The PDK used here is IHP SG13G2 with a modified .lib file: the timing, capacitance and power values were changed, while the .lef, .gds and wire RC files are unchanged. All results below are for the modified .lib, and differ from what the original PDK gives.

**config.mk**
```make
export PLATFORM = ihp-sg13g2
export DESIGN_NAME = serial_sub_ctrl
export DESIGN_NICKNAME = d
export VERILOG_FILES = /design/src/rtl/serial_sub_pkg.sv /design/src/rtl/fs_bit_cell.sv /design/src/rtl/serial_sub_ctrl.sv
export SDC_FILE = /design/constraint.sdc
export NUM_CORES = 1
export LEC_CHECK = 0
export BUFFER_PORTS_ARGS = -buffer_cell sg13g2_buf_4
export CAP_MARGIN = 0
export CORE_MARGIN = 35
export CORE_UTILIZATION = 50
export DETAILED_ROUTE_END_ITERATION = 10
export LIB_FILES = /design/modified/sg13g2_stdcell_typ_1p20V_25C.lib
export PLACE_DENSITY_LB_ADDON = 0.15
export SYNTH_ARGS = -nofsm -noshare
export SYNTH_HDL_FRONTEND = slang
export SYNTH_SLANG_ARGS = --single-unit
```
**constraint.sdc**
```tcl
create_clock -name clk -period 1.7 [get_ports clk]
set_input_delay 0.085 -clock clk [delete_from_list [all_inputs] [get_ports clk]]
set_output_delay 0.085 -clock clk [all_outputs]
set_load 0.02 [all_outputs]
```
**src/rtl/serial_sub_pkg.sv**
```systemverilog
// Shared types and limits for the bit-serial subtraction controller.
// The controller's FSM state encoding and the supported operand widths live here.
package serial_sub_pkg;

    typedef enum logic [1:0] {
        IDLE  = 2'd0,
        SHIFT = 2'd1,
        DONE  = 2'd2
    } state_t;

    localparam int WIDTH_MIN = 2;
    localparam int WIDTH_MAX = 32;

endpackage

```
**src/rtl/fs_bit_cell.sv**
```systemverilog
// Combinational 1-bit full subtractor: d = a - b - bin, built from two half-subtract stages.
// The top instantiates this cell once and feeds it from the LSBs of its shift registers.
module fs_bit_cell (
    input  logic a,
    input  logic b,
    input  logic bin,
    output logic d,
    output logic bout
);

    logic d1;
    logic b1;
    logic b2;

    // First stage computes a - b; second stage subtracts the incoming borrow.
    assign d1   = a ^ b;
    assign b1   = ~a & b;
    assign d    = d1 ^ bin;
    assign b2   = ~d1 & bin;
    assign bout = b1 | b2;

endmodule

```
**src/rtl/serial_sub_ctrl.sv**
```systemverilog
// Bit-serial subtraction controller: one full-subtract cell reused LSB-first,
// wrapped in valid/ready handshakes on the operand and result sides.
module serial_sub_ctrl
    import serial_sub_pkg::*;
#(
    parameter  int WIDTH = 8,
    localparam int CNT_W = $clog2(WIDTH + 1)
) (
    input  logic             clk,
    input  logic             rst_n,
    input  logic             clear,
    input  logic             start_valid,
    output logic             start_ready,
    input  logic [WIDTH-1:0] a,
    input  logic [WIDTH-1:0] b,
    input  logic             bin,
    output logic             busy,
    output logic             result_valid,
    input  logic             result_ready,
    output logic [WIDTH-1:0] diff,
    output logic             bout,
    output logic             ovf
);

    state_t             state_q;
    state_t             state_d;
    logic [WIDTH-1:0]   a_sr;
    logic [WIDTH-1:0]   b_sr;
    logic [WIDTH-1:0]   diff_sr;
    logic               brw;
    logic [CNT_W-1:0]   cnt;
    logic               a_msb;
    logic               b_msb;
    logic               cell_d;
    logic               cell_bout;
    logic               last_bit;

    fs_bit_cell u_cell (
        .a    (a_sr[0]),
        .b    (b_sr[0]),
        .bin  (brw),
        .d    (cell_d),
        .bout (cell_bout)
    );

    assign last_bit = (state_q == SHIFT) && (cnt == CNT_W'(WIDTH - 1));

    always_ff @(posedge clk or negedge rst_n) begin
        if (!rst_n) begin
            state_q <= IDLE;
        end else begin
            state_q <= state_d;
        end
    end

    // NOTE: every signal driven here gets a default first, so no path leaves it unassigned and no latch is inferred.
    always_comb begin
        state_d      = state_q;
        start_ready  = (state_q == IDLE);
        busy         = (state_q != IDLE);
        result_valid = (state_q == DONE);
        if (clear) begin
            state_d = IDLE;
        end else begin
            case (state_q)
                IDLE:    if (start_valid)  state_d = SHIFT;
                SHIFT:   if (last_bit)     state_d = DONE;
                DONE:    if (result_ready) state_d = IDLE;
                default:                   state_d = IDLE;
            endcase
        end
    end

    // NOTE: sequential state uses non-blocking assignments so every register samples pre-edge values.
    // NOTE: datapath registers are plain flops, not memories, so all of them are reset to a known zero.
    always_ff @(posedge clk or negedge rst_n) begin
        if (!rst_n) begin
            a_sr    <= '0;
            b_sr    <= '0;
            diff_sr <= '0;
            brw     <= 1'b0;
            cnt     <= '0;
            a_msb   <= 1'b0;
            b_msb   <= 1'b0;
            diff    <= '0;
            bout    <= 1'b0;
            ovf     <= 1'b0;
        end else if (!clear) begin
            if (state_q == IDLE && start_valid) begin
                a_sr  <= a;
                b_sr  <= b;
                brw   <= bin;
                cnt   <= '0;
                a_msb <= a[WIDTH-1];
                b_msb <= b[WIDTH-1];
            end else if (state_q == SHIFT) begin
                a_sr    <= {1'b0, a_sr[WIDTH-1:1]};
                b_sr    <= {1'b0, b_sr[WIDTH-1:1]};
                diff_sr <= {cell_d, diff_sr[WIDTH-1:1]};
                brw     <= cell_bout;
                cnt     <= cnt + 1'b1;
                // The final cell output is the result MSB, so ovf can be formed here directly.
                if (last_bit) begin
                    diff <= {cell_d, diff_sr[WIDTH-1:1]};
                    bout <= cell_bout;
                    ovf  <= (a_msb != b_msb) && (cell_d != a_msb);
                end
            end
        end
    end

endmodule

```
**ihp-sg13g2_excerpts/config.mk**
```make
# Some lines of ihp-sg13g2/config.mk
# The design's config.mk overrides what is set with ?=.
export DONT_USE_CELLS += \
sg13g2_lgcp_1 \
sg13g2_sighold \
sg13g2_slgcp_1 \
sg13g2_dfrbp_2
export IO_PLACER_V ?= Metal2
export IO_PLACER_H ?= Metal3
export MIN_ROUTING_LAYER    ?= Metal2
export MAX_ROUTING_LAYER    ?= Metal5
```
**ihp-sg13g2_excerpts/tech.lef**
```lef
# Some lines of ihp-sg13g2/lef/sg13g2_tech.lef
LAYER Metal1
  TYPE ROUTING ;
  DIRECTION HORIZONTAL ;
  PITCH 0.42 ;
  WIDTH 0.16 ;
END Metal1
LAYER Metal2
  TYPE ROUTING ;
  DIRECTION VERTICAL ;
  PITCH 0.48 ;
  WIDTH 0.20 ;
END Metal2
LAYER Metal3
  TYPE ROUTING ;
  DIRECTION HORIZONTAL ;
  PITCH 0.42 ;
  WIDTH 0.20 ;
END Metal3
LAYER Metal4
  TYPE ROUTING ;
  DIRECTION VERTICAL ;
  PITCH 0.48 ;
  WIDTH 0.20 ;
END Metal4
LAYER Metal5
  TYPE ROUTING ;
  DIRECTION HORIZONTAL ;
  PITCH 0.42 ;
  WIDTH 0.20 ;
END Metal5
# Some lines of ihp-sg13g2/lef/sg13g2_stdcell.lef
SITE CoreSite
  CLASS CORE ;
  SIZE 0.48 BY 3.78 ;
END CoreSite
```
**ihp-sg13g2_excerpts/setRC.tcl**
```tcl
# Some lines of ihp-sg13g2/setRC.tcl
# Resistance in kohm and capacitance in pF, per um of wire. Final timing uses extracted values instead.
set_layer_rc -layer Metal2 -resistance 2.53519E-03 -capacitance 1.69121E-04
set_layer_rc -layer Metal3 -resistance 1.54329E-03 -capacitance 1.82832E-04
set_layer_rc -layer Metal4 -resistance 6.31424E-04 -capacitance 1.66454E-04
set_layer_rc -layer Metal5 -resistance 6.84051E-04 -capacitance 8.57431E-05
set_wire_rc -signal -resistance 2.07259E-03 -capacitance 1.73072E-04
set_wire_rc -clock -resistance 2.48603E-03 -capacitance 1.44812E-04
```
**ihp-sg13g2_excerpts/modified/cells.lib**
```liberty
/* modified .lib: these are not the original PDK's values */
/* An excerpt, not the whole library; the values are the modified ones that the flow read. Cells:
   for some kinds of gate, the type with the most total area after synthesis of run 1. Some cells of
   the worst setup path after synthesis of run 1 are included. Delay tables are given for some arcs
   of that path, cut to the rows and columns near its slews and loads. Where several tables fit an
   arc's edges, the slowest sets its delay; tables that set no delay on this path are left out. The
   other tables are samples, cut to their first index points. Everything else is left out. */
/* /design/modified/sg13g2_stdcell_typ_1p20V_25C.lib (modified) */
library (sg13g2_stdcell_typ_1p20V_25C) {
  delay_model : table_lookup;
  capacitive_load_unit (1,pf);
  leakage_power_unit : "1pW";
  time_unit : "1ns";
  voltage_unit : "1V";
  nom_voltage : 1.2;
  power_lut_template (POWER_7x7ds1) {
    variable_1 : input_transition_time;
    variable_2 : total_output_net_capacitance;
  }
  lu_table_template (TIMING_DELAY_7x7ds1) {
    variable_1 : input_net_transition;
    variable_2 : total_output_net_capacitance;
  }
  power_lut_template (passive_POWER_7x1ds1) {
    variable_1 : input_transition_time;
  }
  cell (sg13g2_a21oi_1) {
    area : 9.072;
    cell_leakage_power : 98.4502;
    pin (Y) {
      direction : "output";
      function : "!((A1*A2)+B1)";
      timing () {
        related_pin : "A1";
        timing_sense : negative_unate;
        timing_type : combinational;
        cell_rise (TIMING_DELAY_7x7ds1) {
          index_1 ("0.0186, 0.0966");
          index_2 ("0.001, 0.0234, 0.039");
          values ( \
            "0.0483175, 0.184064, 0.276798", \
            "0.0748272, 0.217497, 0.310668" \
          );
        }
      }
    }
    pin (A1) {
      direction : "input";
      capacitance : 0.00274267;
    }
    pin (A2) {
      direction : "input";
      capacitance : 0.00277504;
    }
    pin (B1) {
      direction : "input";
      capacitance : 0.00261924;
    }
  }
  cell (sg13g2_buf_16) {
    area : 45.36;
    cell_leakage_power : 1108.31;
    pin (X) {
      direction : "output";
      function : "A";
    }
    pin (A) {
      direction : "input";
      capacitance : 0.0151744;
    }
  }
  cell (sg13g2_buf_8) {
    area : 23.5872;
    pin (X) {
      direction : "output";
      function : "A";
      timing () {
        related_pin : "A";
        timing_sense : positive_unate;
        timing_type : combinational;
        cell_rise (TIMING_DELAY_7x7ds1) {
          index_1 ("0.0966, 0.174");
          index_2 ("0.001, 0.1872");
          values ( \
            "0.176116, 0.315267", \
            "0.222359, 0.365201" \
          );
        }
      }
    }
    pin (A) {
      direction : "input";
      capacitance : 0.00762354;
    }
  }
  cell (sg13g2_dfrbpq_1) {
    area : 48.9888;
    cell_leakage_power : 413.518;
    pin (Q) {
      direction : "output";
      function : "IQ";
      timing () {
        related_pin : "CLK";
        timing_sense : non_unate;
        timing_type : rising_edge;
        cell_fall (TIMING_DELAY_7x7ds1) {
          index_1 ("0.0186, 0.0966");
          index_2 ("0.001, 0.0234");
          values ( \
            "0.26537, 0.359683", \
            "0.330058, 0.424587" \
          );
        }
      }
    }
    pin (CLK) {
      direction : "input";
      capacitance : 0.00285277;
      internal_power () {
        rise_power (passive_POWER_7x1ds1) {
          index_1 ("0.0186, 0.0966");
          values ( \
            "0.0187796, 0.0181228" \
          );
        }
      }
    }
    pin (D) {
      direction : "input";
      capacitance : 0.00146221;
    }
    pin (RESET_B) {
      direction : "input";
      capacitance : 0.00523926;
    }
    ff (IQ,IQN) {
      clear : "RESET_B'";
      clocked_on : "CLK";
      next_state : "D";
    }
  }
  cell (sg13g2_inv_1) {
    area : 5.4432;
    cell_leakage_power : 90.7246;
    pin (Y) {
      direction : "output";
      function : "!(A)";
    }
    pin (A) {
      direction : "input";
      capacitance : 0.00252336;
    }
  }
  cell (sg13g2_inv_4) {
    area : 10.8864;
    pin (Y) {
      direction : "output";
      function : "!(A)";
      timing () {
        related_pin : "A";
        timing_sense : negative_unate;
        timing_type : combinational;
        cell_rise (TIMING_DELAY_7x7ds1) {
          index_1 ("0.0186, 0.0966");
          index_2 ("0.001, 0.0936");
          values ( \
            "0.0178797, 0.0903183", \
            "0.0332406, 0.135702" \
          );
        }
      }
    }
    pin (A) {
      direction : "input";
      capacitance : 0.00987457;
    }
  }
  cell (sg13g2_mux2_1) {
    area : 18.144;
    cell_leakage_power : 256.193;
    pin (X) {
      direction : "output";
      function : "(!S*A0)+(S*A1)";
      timing () {
        related_pin : "S";
        timing_sense : negative_unate;
        timing_type : combinational;
        when : "(A0 * !A1)";
        cell_fall (TIMING_DELAY_7x7ds1) {
          index_1 ("0.0186, 0.0966");
          index_2 ("0.001, 0.0234, 0.039");
          values ( \
            "0.166328, 0.245621, 0.288973", \
            "0.20639, 0.285596, 0.329095" \
          );
        }
      }
      internal_power () {
        related_pin : "S";
        rise_power (POWER_7x7ds1) {
          index_1 ("0.0186, 0.0966, 0.174");
          index_2 ("0.001, 0.0234, 0.039");
          values ( \
            "0.0167013, 0.0174016, 0.0174522", \
            "0.0165332, 0.017198, 0.0173054", \
            "0.0164758, 0.0170103, 0.0171236" \
          );
        }
      }
    }
    pin (A0) {
      direction : "input";
      capacitance : 0.00286397;
    }
    pin (A1) {
      direction : "input";
      capacitance : 0.00297115;
    }
    pin (S) {
      direction : "input";
      capacitance : 0.00520182;
    }
  }
  cell (sg13g2_nand2_2) {
    area : 10.8864;
    pin (Y) {
      direction : "output";
      function : "!(A*B)";
      timing () {
        related_pin : "B";
        timing_sense : negative_unate;
        timing_type : combinational;
        cell_rise (TIMING_DELAY_7x7ds1) {
          index_1 ("0.0966, 0.174, 0.3294, 0.6408");
          index_2 ("0.001, 0.0468");
          values ( \
            "0.0843768, 0.230962", \
            "0.105875, 0.29072", \
            "0.134352, 0.384596", \
            "0.167977, 0.521092" \
          );
        }
      }
    }
    pin (A) {
      direction : "input";
      capacitance : 0.00464104;
    }
    pin (B) {
      direction : "input";
      capacitance : 0.0047419;
    }
  }
  cell (sg13g2_nand3b_1) {
    area : 12.7008;
    cell_leakage_power : 125.107;
    pin (Y) {
      direction : "output";
      function : "!(!A_N*B*C)";
    }
    pin (A_N) {
      direction : "input";
      capacitance : 0.00184472;
    }
    pin (B) {
      direction : "input";
      capacitance : 0.00246766;
    }
    pin (C) {
      direction : "input";
      capacitance : 0.00248157;
    }
  }
  cell (sg13g2_nor2_1) {
    area : 7.2576;
    cell_leakage_power : 77.9481;
    pin (Y) {
      direction : "output";
      function : "!(A+B)";
      timing () {
        related_pin : "A";
        timing_sense : negative_unate;
        timing_type : combinational;
        cell_rise (TIMING_DELAY_7x7ds1) {
          index_1 ("0.0186, 0.0966");
          index_2 ("0.001, 0.0234");
          values ( \
            "0.0641803, 0.264563", \
            "0.100384, 0.312181" \
          );
        }
      }
    }
    pin (A) {
      direction : "input";
      capacitance : 0.00258458;
    }
    pin (B) {
      direction : "input";
      capacitance : 0.0024812;
    }
  }
  cell (sg13g2_o21ai_1) {
    area : 9.072;
    cell_leakage_power : 200.091;
    pin (Y) {
      direction : "output";
      function : "!((A1+A2)*B1)";
      timing () {
        related_pin : "A1";
        timing_sense : negative_unate;
        timing_type : combinational;
        cell_rise (TIMING_DELAY_7x7ds1) {
          index_1 ("0.0186, 0.0966");
          index_2 ("0.001, 0.0234");
          values ( \
            "0.0868939, 0.290715", \
            "0.123953, 0.332842" \
          );
        }
      }
      internal_power () {
        related_pin : "B1";
        rise_power (POWER_7x7ds1) {
          index_1 ("0.0186, 0.0966");
          index_2 ("0.001, 0.0234, 0.039");
          values ( \
            "0.00305527, 0.00398177, 0.00396802", \
            "0.00277858, 0.00355597, 0.00362627" \
          );
        }
      }
    }
    pin (A1) {
      direction : "input";
      capacitance : 0.00337155;
    }
    pin (A2) {
      direction : "input";
      capacitance : 0.0033406;
    }
    pin (B1) {
      direction : "input";
      capacitance : 0.00320963;
    }
  }
  cell (sg13g2_or2_2) {
    area : 10.8864;
    cell_leakage_power : 247.135;
    pin (X) {
      direction : "output";
      function : "(A+B)";
      timing () {
        related_pin : "A";
        timing_sense : positive_unate;
        timing_type : combinational;
        cell_fall (TIMING_DELAY_7x7ds1) {
          index_1 ("0.0966, 0.174");
          index_2 ("0.001, 0.0468, 0.078");
          values ( \
            "0.173909, 0.264725, 0.308344", \
            "0.201148, 0.293205, 0.33699" \
          );
        }
      }
    }
    pin (A) {
      direction : "input";
      capacitance : 0.00181751;
    }
    pin (B) {
      direction : "input";
      capacitance : 0.00168989;
    }
  }
  cell (sg13g2_xnor2_1) {
    area : 14.5152;
    cell_leakage_power : 210.348;
    pin (Y) {
      direction : "output";
      function : "!(A^B)";
      timing () {
        related_pin : "A";
        timing_sense : non_unate;
        timing_type : combinational;
        cell_rise (TIMING_DELAY_7x7ds1) {
          index_1 ("0.0186, 0.0966, 0.174");
          index_2 ("0.001, 0.0234");
          values ( \
            "0.0935613, 0.320634", \
            "0.140933, 0.375963", \
            "0.170361, 0.423751" \
          );
        }
      }
    }
    pin (A) {
      direction : "input";
      capacitance : 0.00421634;
    }
    pin (B) {
      direction : "input";
      capacitance : 0.00381623;
    }
  }
}
```
The following results are with the modified .lib, not the original.
Use of the excerpt's cells after synthesis of run 1
{"lib_cell": "dfrbpq_1", "count": 42, "total_area_um2": 2057.5}
{"lib_cell": "mux2_1", "count": 46, "total_area_um2": 834.6}
{"lib_cell": "o21ai_1", "count": 12, "total_area_um2": 108.9}
{"lib_cell": "a21oi_1", "count": 5, "total_area_um2": 45.4}
{"lib_cell": "buf_16", "count": 1, "total_area_um2": 45.4}
{"lib_cell": "inv_1", "count": 7, "total_area_um2": 38.1}
{"lib_cell": "nand3b_1", "count": 3, "total_area_um2": 38.1}
{"lib_cell": "nor2_1", "count": 4, "total_area_um2": 29.0}
{"lib_cell": "xnor2_1", "count": 2, "total_area_um2": 29.0}
{"lib_cell": "buf_8", "count": 1, "total_area_um2": 23.6}
{"lib_cell": "nand2_2", "count": 2, "total_area_um2": 21.8}
{"lib_cell": "inv_4", "count": 1, "total_area_um2": 10.9}
{"lib_cell": "or2_2", "count": 1, "total_area_um2": 10.9}
{"lib_cell": "other types (11)", "count": 24, "total_area_um2": 237.6}
{"lib_cell": "all cells", "count": 151, "total_area_um2": 3530.7}

Slew, load and delay along the worst setup path after synthesis of run 1
OpenSTA, ideal clock, no wires.
{"block": "synth_path_start", "kind": "reg-to-reg", "launch_clk_at_ns": 0.0000}
{"lib_cell": "dfrbpq_1", "arc": "CLK -> Q", "edge_in_out": "rise -> fall", "input_slew_ns": 0.0000, "fanout": 8, "load_pF": 0.0196, "arc_delay_ns": 0.3281, "out_arrival_ns": 0.3281}
{"lib_cell": "or2_2", "arc": "A -> X", "edge_in_out": "fall -> fall", "input_slew_ns": 0.1165, "fanout": 3, "load_pF": 0.0321, "arc_delay_ns": 0.2428, "out_arrival_ns": 0.5709}
{"lib_cell": "inv_4", "arc": "A -> Y", "edge_in_out": "fall -> rise", "input_slew_ns": 0.0882, "fanout": 4, "load_pF": 0.0303, "arc_delay_ns": 0.0630, "out_arrival_ns": 0.6340}
{"lib_cell": "nand3b_1", "arc": "C -> Y", "edge_in_out": "rise -> fall", "input_slew_ns": 0.0529, "fanout": 3, "load_pF": 0.0100, "arc_delay_ns": 0.2199, "out_arrival_ns": 0.8539}
{"lib_cell": "nand2_2", "arc": "B -> Y", "edge_in_out": "fall -> rise", "input_slew_ns": 0.1949, "fanout": 1, "load_pF": 0.0078, "arc_delay_ns": 0.1382, "out_arrival_ns": 0.9921}
{"lib_cell": "buf_8", "arc": "A -> X", "edge_in_out": "rise -> rise", "input_slew_ns": 0.1030, "fanout": 7, "load_pF": 0.0469, "arc_delay_ns": 0.2144, "out_arrival_ns": 1.2064}
{"lib_cell": "buf_16", "arc": "A -> X", "edge_in_out": "rise -> rise", "input_slew_ns": 0.0751, "fanout": 10, "load_pF": 0.0490, "arc_delay_ns": 0.1746, "out_arrival_ns": 1.3810}
{"lib_cell": "mux2_1", "arc": "S -> X", "edge_in_out": "rise -> fall", "input_slew_ns": 0.0537, "fanout": 1, "load_pF": 0.0015, "arc_delay_ns": 0.1860, "out_arrival_ns": 1.5671}
{"block": "synth_capture", "arrival_ns": 1.5671, "required_ns": 1.4857, "slack_ns": -0.0814}

The following results are with the modified .lib, not the original.
==> run_results.csv, run 1 <==
group,metric,value,unit
worst_setup_path,crit_fanout,8,
place,placed_area,4164,µm²
power_and_ir_drop,p_comb_frac,0.177,
global_route,grt_pass1_wl,9756,µm
finish,drive_above_1_share,0.2857,
synthesis,synth.distinct_cells,24,
timing,fmaxAchievable,601.2,MHz
floorplanning,initial_core_util,0.5326,
timing,rsz0062_at_grt,"true",
global_route,grt_max_degree,9,
route,drcViolationCount,0,
hold_path,hp-class,"input port to flop",
finish,diodes,0,
finish,n_fill_cell,268,
finish,synthToLayoutAreaGrowth,35.71,%
worst_setup_path,max_stage_delay,0.38,ns
synthesis,yosys_warnings,1,
power_and_ir_drop,ir_drop,0.006750,V
finish,fin_util,0.7228,
synthesis,yosysTopAreaCell,"dfrbpq_1",
timing,drv_fanout,0,
route,metal2_length,3489,µm
timing,finalSetupViolCount,0,
floorplanning,fp.coreArea,6630,µm²
power_and_ir_drop,finalPower,0.004444,W
global_route,antenna_found_initial,0,
worst_setup_path,worstPathArrival,1.95,ns
route,antenna_left,0,
synthesis,ys.flop_type,"dfrbpq_1",
clock_network,cts_buffer_depth,2,
power_and_ir_drop,clkPwrFrac,0.133,
floorplanning,die_x,154.0,µm
floorplanning,row_count,21,
power_and_ir_drop,power.density,927.4,nW/µm²
place,gp_congestion,0.4977,
power_and_ir_drop,switching_share,0.1250,
finish,nets,262,
power_and_ir_drop,p_int,0.003888,W
clock_network,clkLatencyLatePin,0.47,ns
route,vias,1350,
clock_network,cts_tree,"built",
worst_setup_path,critPathLaunchType,"flop",
synthesis,synth_nets,173,
global_route,grt.total_usage,0.03737,
synthesis,netlist_top_cells_area,"dfrbpq_1 (58%), mux2_1 (24%), o21ai_1 (3.1%)",
clock_network,numCtsBuffers,9,
clock_network,htreeDepth,3,
global_route,gr-total-overflow,0,
flow_run,cap_violations,0,
clock_network,cts_root_buf,"buf_4",
route,first_pass_iters,4,
worst_setup_path,path_cells,"or2_2 -> inv_4 -> nand3b_1 -> nand2_2 -> buf_8 -> mux2_1",
place,portBuffers,34,
power_and_ir_drop,p_seq_frac,0.690,
timing,slew_headroom,0.8302,
floorplanning,num_io_pins,35,
power_and_ir_drop,leakagePower,172.8,nW
synthesis,seq_area_frac_synth,0.5827,
status,outcome,"completed",
worst_setup_path,required,1.99,ns
timing,fin_skew,0.008679,ns
timing,post-route-min-period,1.663,ns
route,dr_wl_metal3,2767,µm
route,drt-total-wl,6438,µm
route,wl_metal4,180,µm
synthesis,syn_avg_cell_area,23.38,µm²
worst_setup_path,critPathSlowestCell,"dfrbpq_2",
floorplanning,tapCellCount,0,
timing,worstMarginPinSlew,0.4257,ns
worst_setup_path,path_class,"flop to flop",
synthesis,synthCells,151,
worst_setup_path,crit_path_end_kind,"flop",
finish,final_area,4792,µm²
synthesis,synth_top_area_frac,0.5827,
power_and_ir_drop,power.switching,0.0005554,W
route,vias_per_cell,5.510,
synthesis,synth_area,3531,µm²
global_route,grt_pass1_vias,1445,
route,wl_per_cell,26.28,µm
floorplanning,die_area,23730,µm²
timing,final_hold_viol_count,0,
place,dp_cells,203,
timing,maxSlewViolCount,0,
route,drt-initial-drc-count,128,
finish,fin_cells,245,
place,dpl.hpwl,4840,µm
synthesis,ys_seq_elements,42,
timing,timing.final.crit_share,0.9785,
clock_network,clock-sinks,42,
floorplanning,dieHeight,154.0,µm
clock_network,clk_pin_slew,0.09,ns
timing,finalHoldWorstSlack,0.03437,ns
-- final timing paths --
kind	from	end	slack, ns	cells after the start
max	state_q[0]$_DFFE_PN0P_	a_sr[1]$_DFFE_PN0P_	0.04	6
min	a[4]	a_sr[4]$_DFFE_PN0P_	0.03	3
max reg2reg	state_q[0]$_DFFE_PN0P_	a_sr[1]$_DFFE_PN0P_	0.04	6
min reg2reg	a_sr[7]$_DFFE_PN0P_	a_sr[7]$_DFFE_PN0P_	0.53	2
max in group asynchronous	rst_n	cnt[0]$_DFFE_PN0P_	0.31	3
min in group asynchronous	rst_n	b_msb$_DFFE_PN0P_	0.73	2
-- cell type report --
type                            instances  area, µm²  area share
Sequential cell                        42       2061      0.4301
Multi-Input combinational cell         95       1317      0.2749
Timing Repair Buffer                   84       1139      0.2378
Clock buffer                           16      225.0     0.04695
Inverter                                8      48.99     0.01022
-- metrics by stage --
step	setup TNS (ns)	setup WS, ns
after floorplan	-0.1716	-0.02210
after global placement	0	0.03401
after detailed placement	-0.6027	-0.08639
after CTS	-0.003399	-0.003399
after global routing	-0.8066	-0.05542
final	0	0.03654
-- registers in the layout, indices dropped and copies added, names as in the netlist --
register / flops
a_msb: 1
diff: 8
diff_sr: 7
b_sr: 8
a_sr: 8
cnt: 4
ovf: 1
b_msb: 1
state_q: 2
bout: 1
brw: 1
-- cells in the mapped netlist (2+ instances only) --
cell type / count
buf_4: 3
nor2_1: 4
nand2b_1: 3
nor2b_1: 3
o21ai_1: 12
dfrbpq_1: 42
nand2_2: 2
nand2_1: 5
nand3b_1: 3
a21oi_1: 5
mux2_1: 46
xnor2_1: 2
inv_1: 7
a22oi_1: 2
nand3_1: 3
-- kinds of logic (layout without fill, tap and decap cells) --
group | count (synthesis) | in the layout | synth area share
buf+inv | 14 | 108 | 0.04831
mux | 46 | 46 | 0.2364
xor+xnor | 3 | 3 | 0.01233
simple gates | 27 | 27 | 0.07040
compound gates | 19 | 19 | 0.04983
flops | 42 | 42 | 0.5827
-- layer usage --
| layer | share of wire | GRT usage | vias up |
|---|---|---|---|
| Metal3 | 0.43 | 0.06090 | 30 |
| Metal2 | 0.54 | 0.09113 | 574 |
| Metal1 | - | - | 746 |
| Metal4 | 0.028 | 0.0005545 | 0 |
| Metal5 | 0 | 0 | - |
-- power groups by stage --
| stage | Sequential (W) | Clock, W | Combinational (W) |
|---|---|---|---|
| global placement | 0.00312 | 0 | 0.000732 |
| CTS | 0.00307 | 0.000608 | 0.000768 |
| floorplan | 0.00310 | 0 | 0.000583 |
| detailed placement | 0.00312 | 0 | 0.000751 |
| global route | 0.00309 | 0.000647 | 0.000843 |
| finish | 0.00307 | 0.000592 | 0.000787 |
-- repair_timing --
| item | in CTS | in global routing |
|---|---|---|
| hold endpoints to repair | 11 | 11 |
| hold buffers | 6 | 11 |
| endpoints found under the setup margin | 11 | 36 |
| setup buffers | 5 | 4 |
| pin swaps | 2 | 3 |
| gates cloned | 0 | 0 |
| resized for setup | 6 | 6 |
-- worst max-delay path: cells and delay by family (launching register included) --
kind | cells | cell delay, ns
flops | 1 | 0.38
buf+inv | 2 | 0.30
simple gates | 3 | 0.59
mux | 1 | 0.21
-- cells in the final DEF, fill, tap and decap left out, types with 2 or more instances in the layout --
cell            n
dlygate4sd3_1  17
buf_8           8
nor2b_2         2
nand2_2         3
a21oi_1         5
dfrbpq_2        2
o21ai_1        12
nand2b_1        3
buf_1          24
nor2_2          2
a22oi_1         2
dfrbpq_1       40
nand3_1         3
xnor2_1         2
nand3b_1        3
nor2_1          3
inv_1           7
buf_4          48
buf_2           3
nand2_1         4
mux2_1         46
Note: power is estimated with default switching activity, not from simulation.
==> run 2: changes to the inputs <==
--- a/config.mk
+++ b/config.mk
@@ -8,7 +8,8 @@
 export BUFFER_PORTS_ARGS = -buffer_cell sg13g2_buf_4
 export CAP_MARGIN = 0
 export CORE_MARGIN = 35
-export CORE_UTILIZATION = 50
+export CORE_UTILIZATION = 55
+export CTS_CLUSTER_SIZE = 6
 export DETAILED_ROUTE_END_ITERATION = 10
 export LIB_FILES = /design/modified/sg13g2_stdcell_typ_1p20V_25C.lib
 export PLACE_DENSITY_LB_ADDON = 0.15
==> constraint.sdc (replaced) <==
create_clock -name clk -period 1.6 [get_ports clk]
set_input_delay 0.08 -clock clk [delete_from_list [all_inputs] [get_ports clk]]
set_output_delay 0.08 -clock clk [all_outputs]
set_load 0.02 [all_outputs]
The following results are with the modified .lib, not the original.
==> run 2 against run 1 <==
  * The run now ends with negative setup slack unresolved
  * Critical path type unchanged
  * Largest power group unchanged
  * First-iteration DRC count is 41% lower
  * Design area is 3.2% higher
  * Power is 7.9% higher
  * Utilization is 9.8 points higher
  * Largest cell class unchanged
  * Highest routed layer unchanged
==> run_results.csv, run 2 (same netlist as run 1, synthesis figures left out) <==
group,metric,value,unit
power_and_ir_drop,ir_drop,0.007296,V
worst_setup_path,path_class,"flop to flop",
finish,layout_common_cells,"buf_4 (47), mux2_1 (46), dfrbpq_1 (38)",
worst_setup_path,critPathLaunchType,"flop",
worst_setup_path,reg2reg_depth,7,
timing,finalSetupViolCount,24,
power_and_ir_drop,leakagePower,118.6,nW
place,gp_congestion,0.4935,
clock_network,numCtsBuffers,9,
route,drt-total-wl,6960,µm
timing,final_hold_viol_count,0,
timing,slew_headroom,0.8670,
worst_setup_path,required,1.88,ns
finish,largest_registers,"a_sr x8, b_sr x8, diff x8",
clock_network,cts_tree,"built",
route,vias_per_cell,5.892,
worst_setup_path,critPathSlowestCell,"dfrbpq_2",
route,first_pass_iters,4,
status,outcome,"finished with violations",
worst_setup_path,worstPathArrival,2.02,ns
clock_network,cts_buffer_depth,2,
route,vias,1467,
finish,fin_util,0.8208,
finish,n_fill_cell,212,
timing,finalHoldWorstSlack,0.03505,ns
power_and_ir_drop,finalPower,0.004795,W
worst_setup_path,max_stage_delay,0.37,ns
power_and_ir_drop,power.density,969.7,nW/µm²
finish,layout_commonest_cell,"buf_4",
worst_setup_path,crit_fanout,8,
timing,post-route-min-period,1.737,ns
hold_path,worstHoldPathCells,3,
timing,rsz0062_at_grt,"true",
flow_run,cap_violations,0,
floorplanning,initial_core_util,0.5861,
finish,nets,266,
timing,fin_skew,0.01065,ns
floorplanning,row_count,20,
route,wl_metal4,167,µm
timing,timing.final.crit_share,1.085,
timing,setup_ws,-0.1366,ns
timing,fmaxAchievable,575.8,MHz
worst_setup_path,path_cells,"or2_2 -> inv_4 -> nand3b_1 -> nand2_2 -> buf_8 -> buf_16 -> mux2_1",
floorplanning,dieHeight,150.1,µm
clock_network,clock-sinks,42,
finish,diodes,0,
route,antenna_left,0,
worst_setup_path,crit_path_end_kind,"flop",
clock_network,clk_pin_slew,0.09,ns
timing,drv_fanout,0,
global_route,grt_pass1_vias,1539,
route,metal2_length,3716,µm
route,drcViolationCount,0,
global_route,gr-total-overflow,0,
route,dr_wl_metal3,3077,µm
place,dpl.hpwl,5119,µm
timing,worstMarginPinSlew,0.3334,ns
global_route,grt_max_degree,9,
worst_setup_path,cp.depth,7,
clock_network,clkLatencyLatePin,0.48,ns
floorplanning,num_io_pins,35,
global_route,grt.total_usage,0.04148,
global_route,grt_pass1_wl,10150,µm
clock_network,cts_root_buf,"buf_4",
route,drt-initial-drc-count,75,
worst_setup_path,cp.buffers_inverters,3,
route,wl_per_cell,27.95,µm
hold_path,hp-class,"input port to flop",
finish,synthToLayoutAreaGrowth,40.03,%
floorplanning,fp.coreArea,6024,µm²
finish,drive_above_1_share,0.3173,
clock_network,htreeDepth,3,
status,violations,"negative setup slack",
timing,maxSlewViolCount,0,
floorplanning,tapCellCount,0,
global_route,antenna_found_initial,0,
place,portBuffers,34,
worst_setup_path,cp_top_family,"simple AND/OR/NAND/NOR gates",
floorplanning,die_area,22540,µm²
floorplanning,die_x,150.1,µm
run 2: through the flow:
stage / worst slack, ns / instance area, µm² / TNS [ns] / instances
after detailed placement: -0.4668 / 4237 / -4.223 / 208
after floorplan: -0.1220 / 3551 / -1.279 / 151
after global placement: 0.02253 / 4229 / 0 / 207
after CTS: -0.05794 / 4708 / -0.8433 / 236
after global routing: -0.1936 / 4944 / -3.620 / 249
final: -0.1366 / 4944 / -1.989 / 249
run 2: final cells by class:
| class | count | area, µm² | share of cell area |
|---|---|---|---|
| Clock buffer | 16 | 225.0 | 0.04550 |
| Inverter | 8 | 48.99 | 0.009908 |
| Multi-Input combinational cell | 95 | 1325 | 0.2679 |
| Sequential cell | 42 | 2065 | 0.4176 |
| Timing Repair Buffer | 88 | 1281 | 0.2591 |
run 2: per-layer routing:
| layer | up-vias | GRT usage | share of wire |
|---|---|---|---|
| Metal2 | 673 | 0.1013 | 0.53 |
| Metal5 | - | 0 | 0 |
| Metal4 | 0 | 0 | 0.024 |
| Metal1 | 755 | - | - |
| Metal3 | 39 | 0.06803 | 0.44 |
run 2: worst min-delay path, stage by stage:
cell,delay (ns)
buf_4,0.11
mux2_1,0.14
mux2_1,0.14
run 2: report_power, final:
part	total [W]	internal [W]	switching (W)
registers	0.00327	0.00313	0.000140
clock network	0.000629	0.000386	0.000243
logic	0.000900	0.000657	0.000243
total	0.00479	0.00417	0.000626
run 2: what timing repair did:
action	4_1_cts	5_1_grt
setup buffers	6	4
setup endpoints to repair	22	39
gates cloned	0	0
pin swaps	3	5
endpoints found under the hold margin	9	10
gates resized for setup	11	9
hold buffers	6	10
run 2: final timing paths:
kind,slack (ns),end,start
worst max-delay path,-0.14,a_sr[4]$_DFFE_PN0P_,state_q[1]$_DFFE_PN0P_
worst min-delay path,0.04,b_sr[4]$_DFFE_PN0P_,b[4]
worst max register to register,-0.14,a_sr[4]$_DFFE_PN0P_,state_q[1]$_DFFE_PN0P_
worst min register to register,0.52,b_sr[7]$_DFFE_PN0P_,b_sr[7]$_DFFE_PN0P_
max in group asynchronous,0.22,diff_sr[2]$_DFFE_PN0P_,rst_n
min in group asynchronous,0.74,a_sr[0]$_DFFE_PN0P_,rst_n
==> run 3: changes to the inputs <==
--- a/config.mk
+++ b/config.mk
@@ -5,12 +5,12 @@
 export SDC_FILE = /design/constraint.sdc
 export NUM_CORES = 1
 export LEC_CHECK = 0
-export BUFFER_PORTS_ARGS = -buffer_cell sg13g2_buf_4
 export CAP_MARGIN = 0
 export CORE_MARGIN = 35
-export CORE_UTILIZATION = 55
+export CORE_UTILIZATION = 60
 export CTS_CLUSTER_SIZE = 6
 export DETAILED_ROUTE_END_ITERATION = 10
+export DONT_BUFFER_PORTS = 1
 export LIB_FILES = /design/modified/sg13g2_stdcell_typ_1p20V_25C.lib
 export PLACE_DENSITY_LB_ADDON = 0.15
 export SYNTH_ARGS = -nofsm -noshare
==> constraint.sdc (replaced) <==
create_clock -name clk -period 1.6 [get_ports clk]
set_input_delay 0.16 -clock clk [delete_from_list [all_inputs] [get_ports clk]]
set_output_delay 0.16 -clock clk [all_outputs]
set_load 0.02 [all_outputs]
The following results are with the modified .lib, not the original.
==> run 3 against run 2 <==
  * The flow finishes with violations (negative hold slack, negative setup slack)
  * Design area shrank 12%
  * Register-to-register slack gained 0.07 ns
  * Utilization shrank 2.4 points
  * Non-clock buffer count shrank 39
  * Fmax grew 4.0%
  * Cell count shrank 16%
  * Worst setup slack gained 0.066 ns
  * Flip-flop and latch count is the same
  * Sequential power is essentially flat
  * Routed wire length shrank 7.3%
  * First-iteration DRC count grew 57%
  * Clock skew is essentially flat
==> run_results.csv, run 3 (same netlist as run 1, synthesis figures left out) <==
group,metric,value,unit
finish,drive_above_1_share,0.2057,
worst_setup_path,path_cells,"or2_2 -> inv_4 -> nand3b_1 -> nand2_2 -> buf_8 -> mux2_1",
route,first_pass_iters,3,
timing,drv_fanout,0,
worst_setup_path,cp.buffers_inverters,2,
finish,largest_registers,"a_sr x8, b_sr x8, diff x8",
timing,post-route-min-period,1.671,ns
timing,timing.final.crit_share,1.044,
timing,finalHoldWorstSlack,-0.1346,ns
worst_setup_path,required,1.87,ns
finish,synthToLayoutAreaGrowth,23.64,%
route,antenna_left,0,
worst_setup_path,critPathSlowestCell,"dfrbpq_2",
worst_setup_path,path_class,"flop to flop",
clock_network,clkLatencyLatePin,0.46,ns
finish,n_fill_cell,183,
route,drcViolationCount,0,
floorplanning,initial_core_util,0.6442,
place,dpl.hpwl,4516,µm
clock_network,numCtsBuffers,9,
floorplanning,die_x,146.7,µm
worst_setup_path,crit_start,"state_q[0]$_DFFE_PN0P_",
floorplanning,fp.coreArea,5481,µm²
timing,fmaxAchievable,598.6,MHz
timing,slew_headroom,0.8879,
route,vias_per_cell,6.249,
route,vias,1306,
worst_setup_path,crit_fanout,8,
finish,diodes,0,
clock_network,clk_pin_slew,0.09,ns
finish,layout_common_cells,"mux2_1 (46), dfrbpq_1 (40), dlygate4sd3_1 (20)",
timing,final_hold_viol_count,42,
finish,final_area,4365,µm²
finish,layout_commonest_cell,"mux2_1",
route,drt-initial-drc-count,118,
power_and_ir_drop,ir_drop,0.006728,V
worst_setup_path,max_stage_delay,0.39,ns
global_route,grt_pass1_wl,9518,µm
timing,fin_skew,0.01078,ns
clock_network,cts_buffer_depth,2,
route,wl_per_cell,30.89,µm
floorplanning,tapCellCount,0,
power_and_ir_drop,leakagePower,117.9,nW
global_route,grt_max_degree,43,
global_route,gr-total-overflow,0,
clock_network,clock-sinks,42,
power_and_ir_drop,power.density,1068,nW/µm²
floorplanning,die_area,21520,µm²
clock_network,cts_root_buf,"buf_4",
worst_setup_path,crit_path_end_kind,"flop",
global_route,antenna_found_initial,0,
worst_setup_path,timing.rr.start,"state_q[0]$_DFFE_PN0P_",
floorplanning,row_count,19,
clock_network,htreeDepth,3,
power_and_ir_drop,finalPower,0.004663,W
clock_network,cts_tree,"built",
worst_setup_path,worstPathArrival,1.94,ns
timing,setup_ws,-0.07057,ns
status,violations,"negative hold slack, negative setup slack",
status,outcome,"finished with violations",
global_route,grt_pass1_vias,1360,
floorplanning,num_io_pins,35,
place,gp_congestion,0.5039,
hold_path,hp-class,"input port to asynchronous set/reset pin",
finish,seq_area,2061,µm²
timing,rsz0062_at_grt,"true",
floorplanning,dieHeight,146.7,µm
timing,worstMarginPinSlew,0.2810,ns
place,dpl_worst_slack,-0.08689,ns
global_route,grt.total_usage,0.03982,
timing,maxSlewViolCount,0,
finish,multi_input_area,1328,µm²
flow_run,cap_violations,0,
place,placed_area,3651,µm²
worst_setup_path,cp_top_family,"simple AND/OR/NAND/NOR gates",
worst_setup_path,critPathLaunchType,"flop",
finish,nets,227,
route,drt-total-wl,6455,µm
place,portBuffers,0,
timing,finalSetupViolCount,15,
run 3: through the flow:
stage	utilization	TNS, ns	std cells	hold WS [ns]
global placement	0.6660	-0.06210	166	0.2482
finish	0.7964	-0.7458	209	-0.1346
global route	0.7964	-3.504	209	-0.1634
floorplan	-	-1.279	151	0.2389
detailed placement	0.6660	-0.9940	166	0.2504
CTS	0.7782	-0.3541	206	-0.1238
run 3: path summary, 6_finish.rpt:
check,cells past startpoint,endpoint,slack (ns)
max,6,a_sr[6]$_DFFE_PN0P_,-0.07
min,0,a_sr[6]$_DFFE_PN0P_,-0.13
max reg2reg,6,a_sr[6]$_DFFE_PN0P_,-0.07
min reg2reg,1,a_sr[4]$_DFFE_PN0P_,0.54
max in group asynchronous,0,cnt[1]$_DFFE_PN0P_,1.68
min in group clk,4,a_msb$_DFFE_PN0P_,0.01
run 3: timing repair:
action | 4_1_cts | 5_1_grt
gates resized for setup | 10 | 9
hold buffers | 17 | 3
pin swaps | 3 | 8
setup endpoints to repair | 32 | 34
endpoints found under the hold margin | 63 | 48
setup buffers | 8 | 2
run 3: power breakdown:
group	switching [W]	internal, W
registers	0.000146	0.00312
logic	0.000196	0.000585
clock network	0.000234	0.000378
run 3: metal layers:
metal | vias up | routed length, µm | global-route usage
Metal5 | - | 0 | 0
Metal4 | 0 | 138 | 0
Metal3 | 20 | 2792 | 0.06092
Metal2 | 607 | 3524 | 0.1027
Metal1 | 679 | - | -
run 3: final cells by class:
| cell class | instances | share of cell area |
|---|---|---|
| inverter | 8 | 0.01122 |
| multi-input combinational | 95 | 0.3042 |
| clock buffer | 15 | 0.04988 |
| sequential | 42 | 0.4722 |
| timing repair buffer | 49 | 0.1625 |
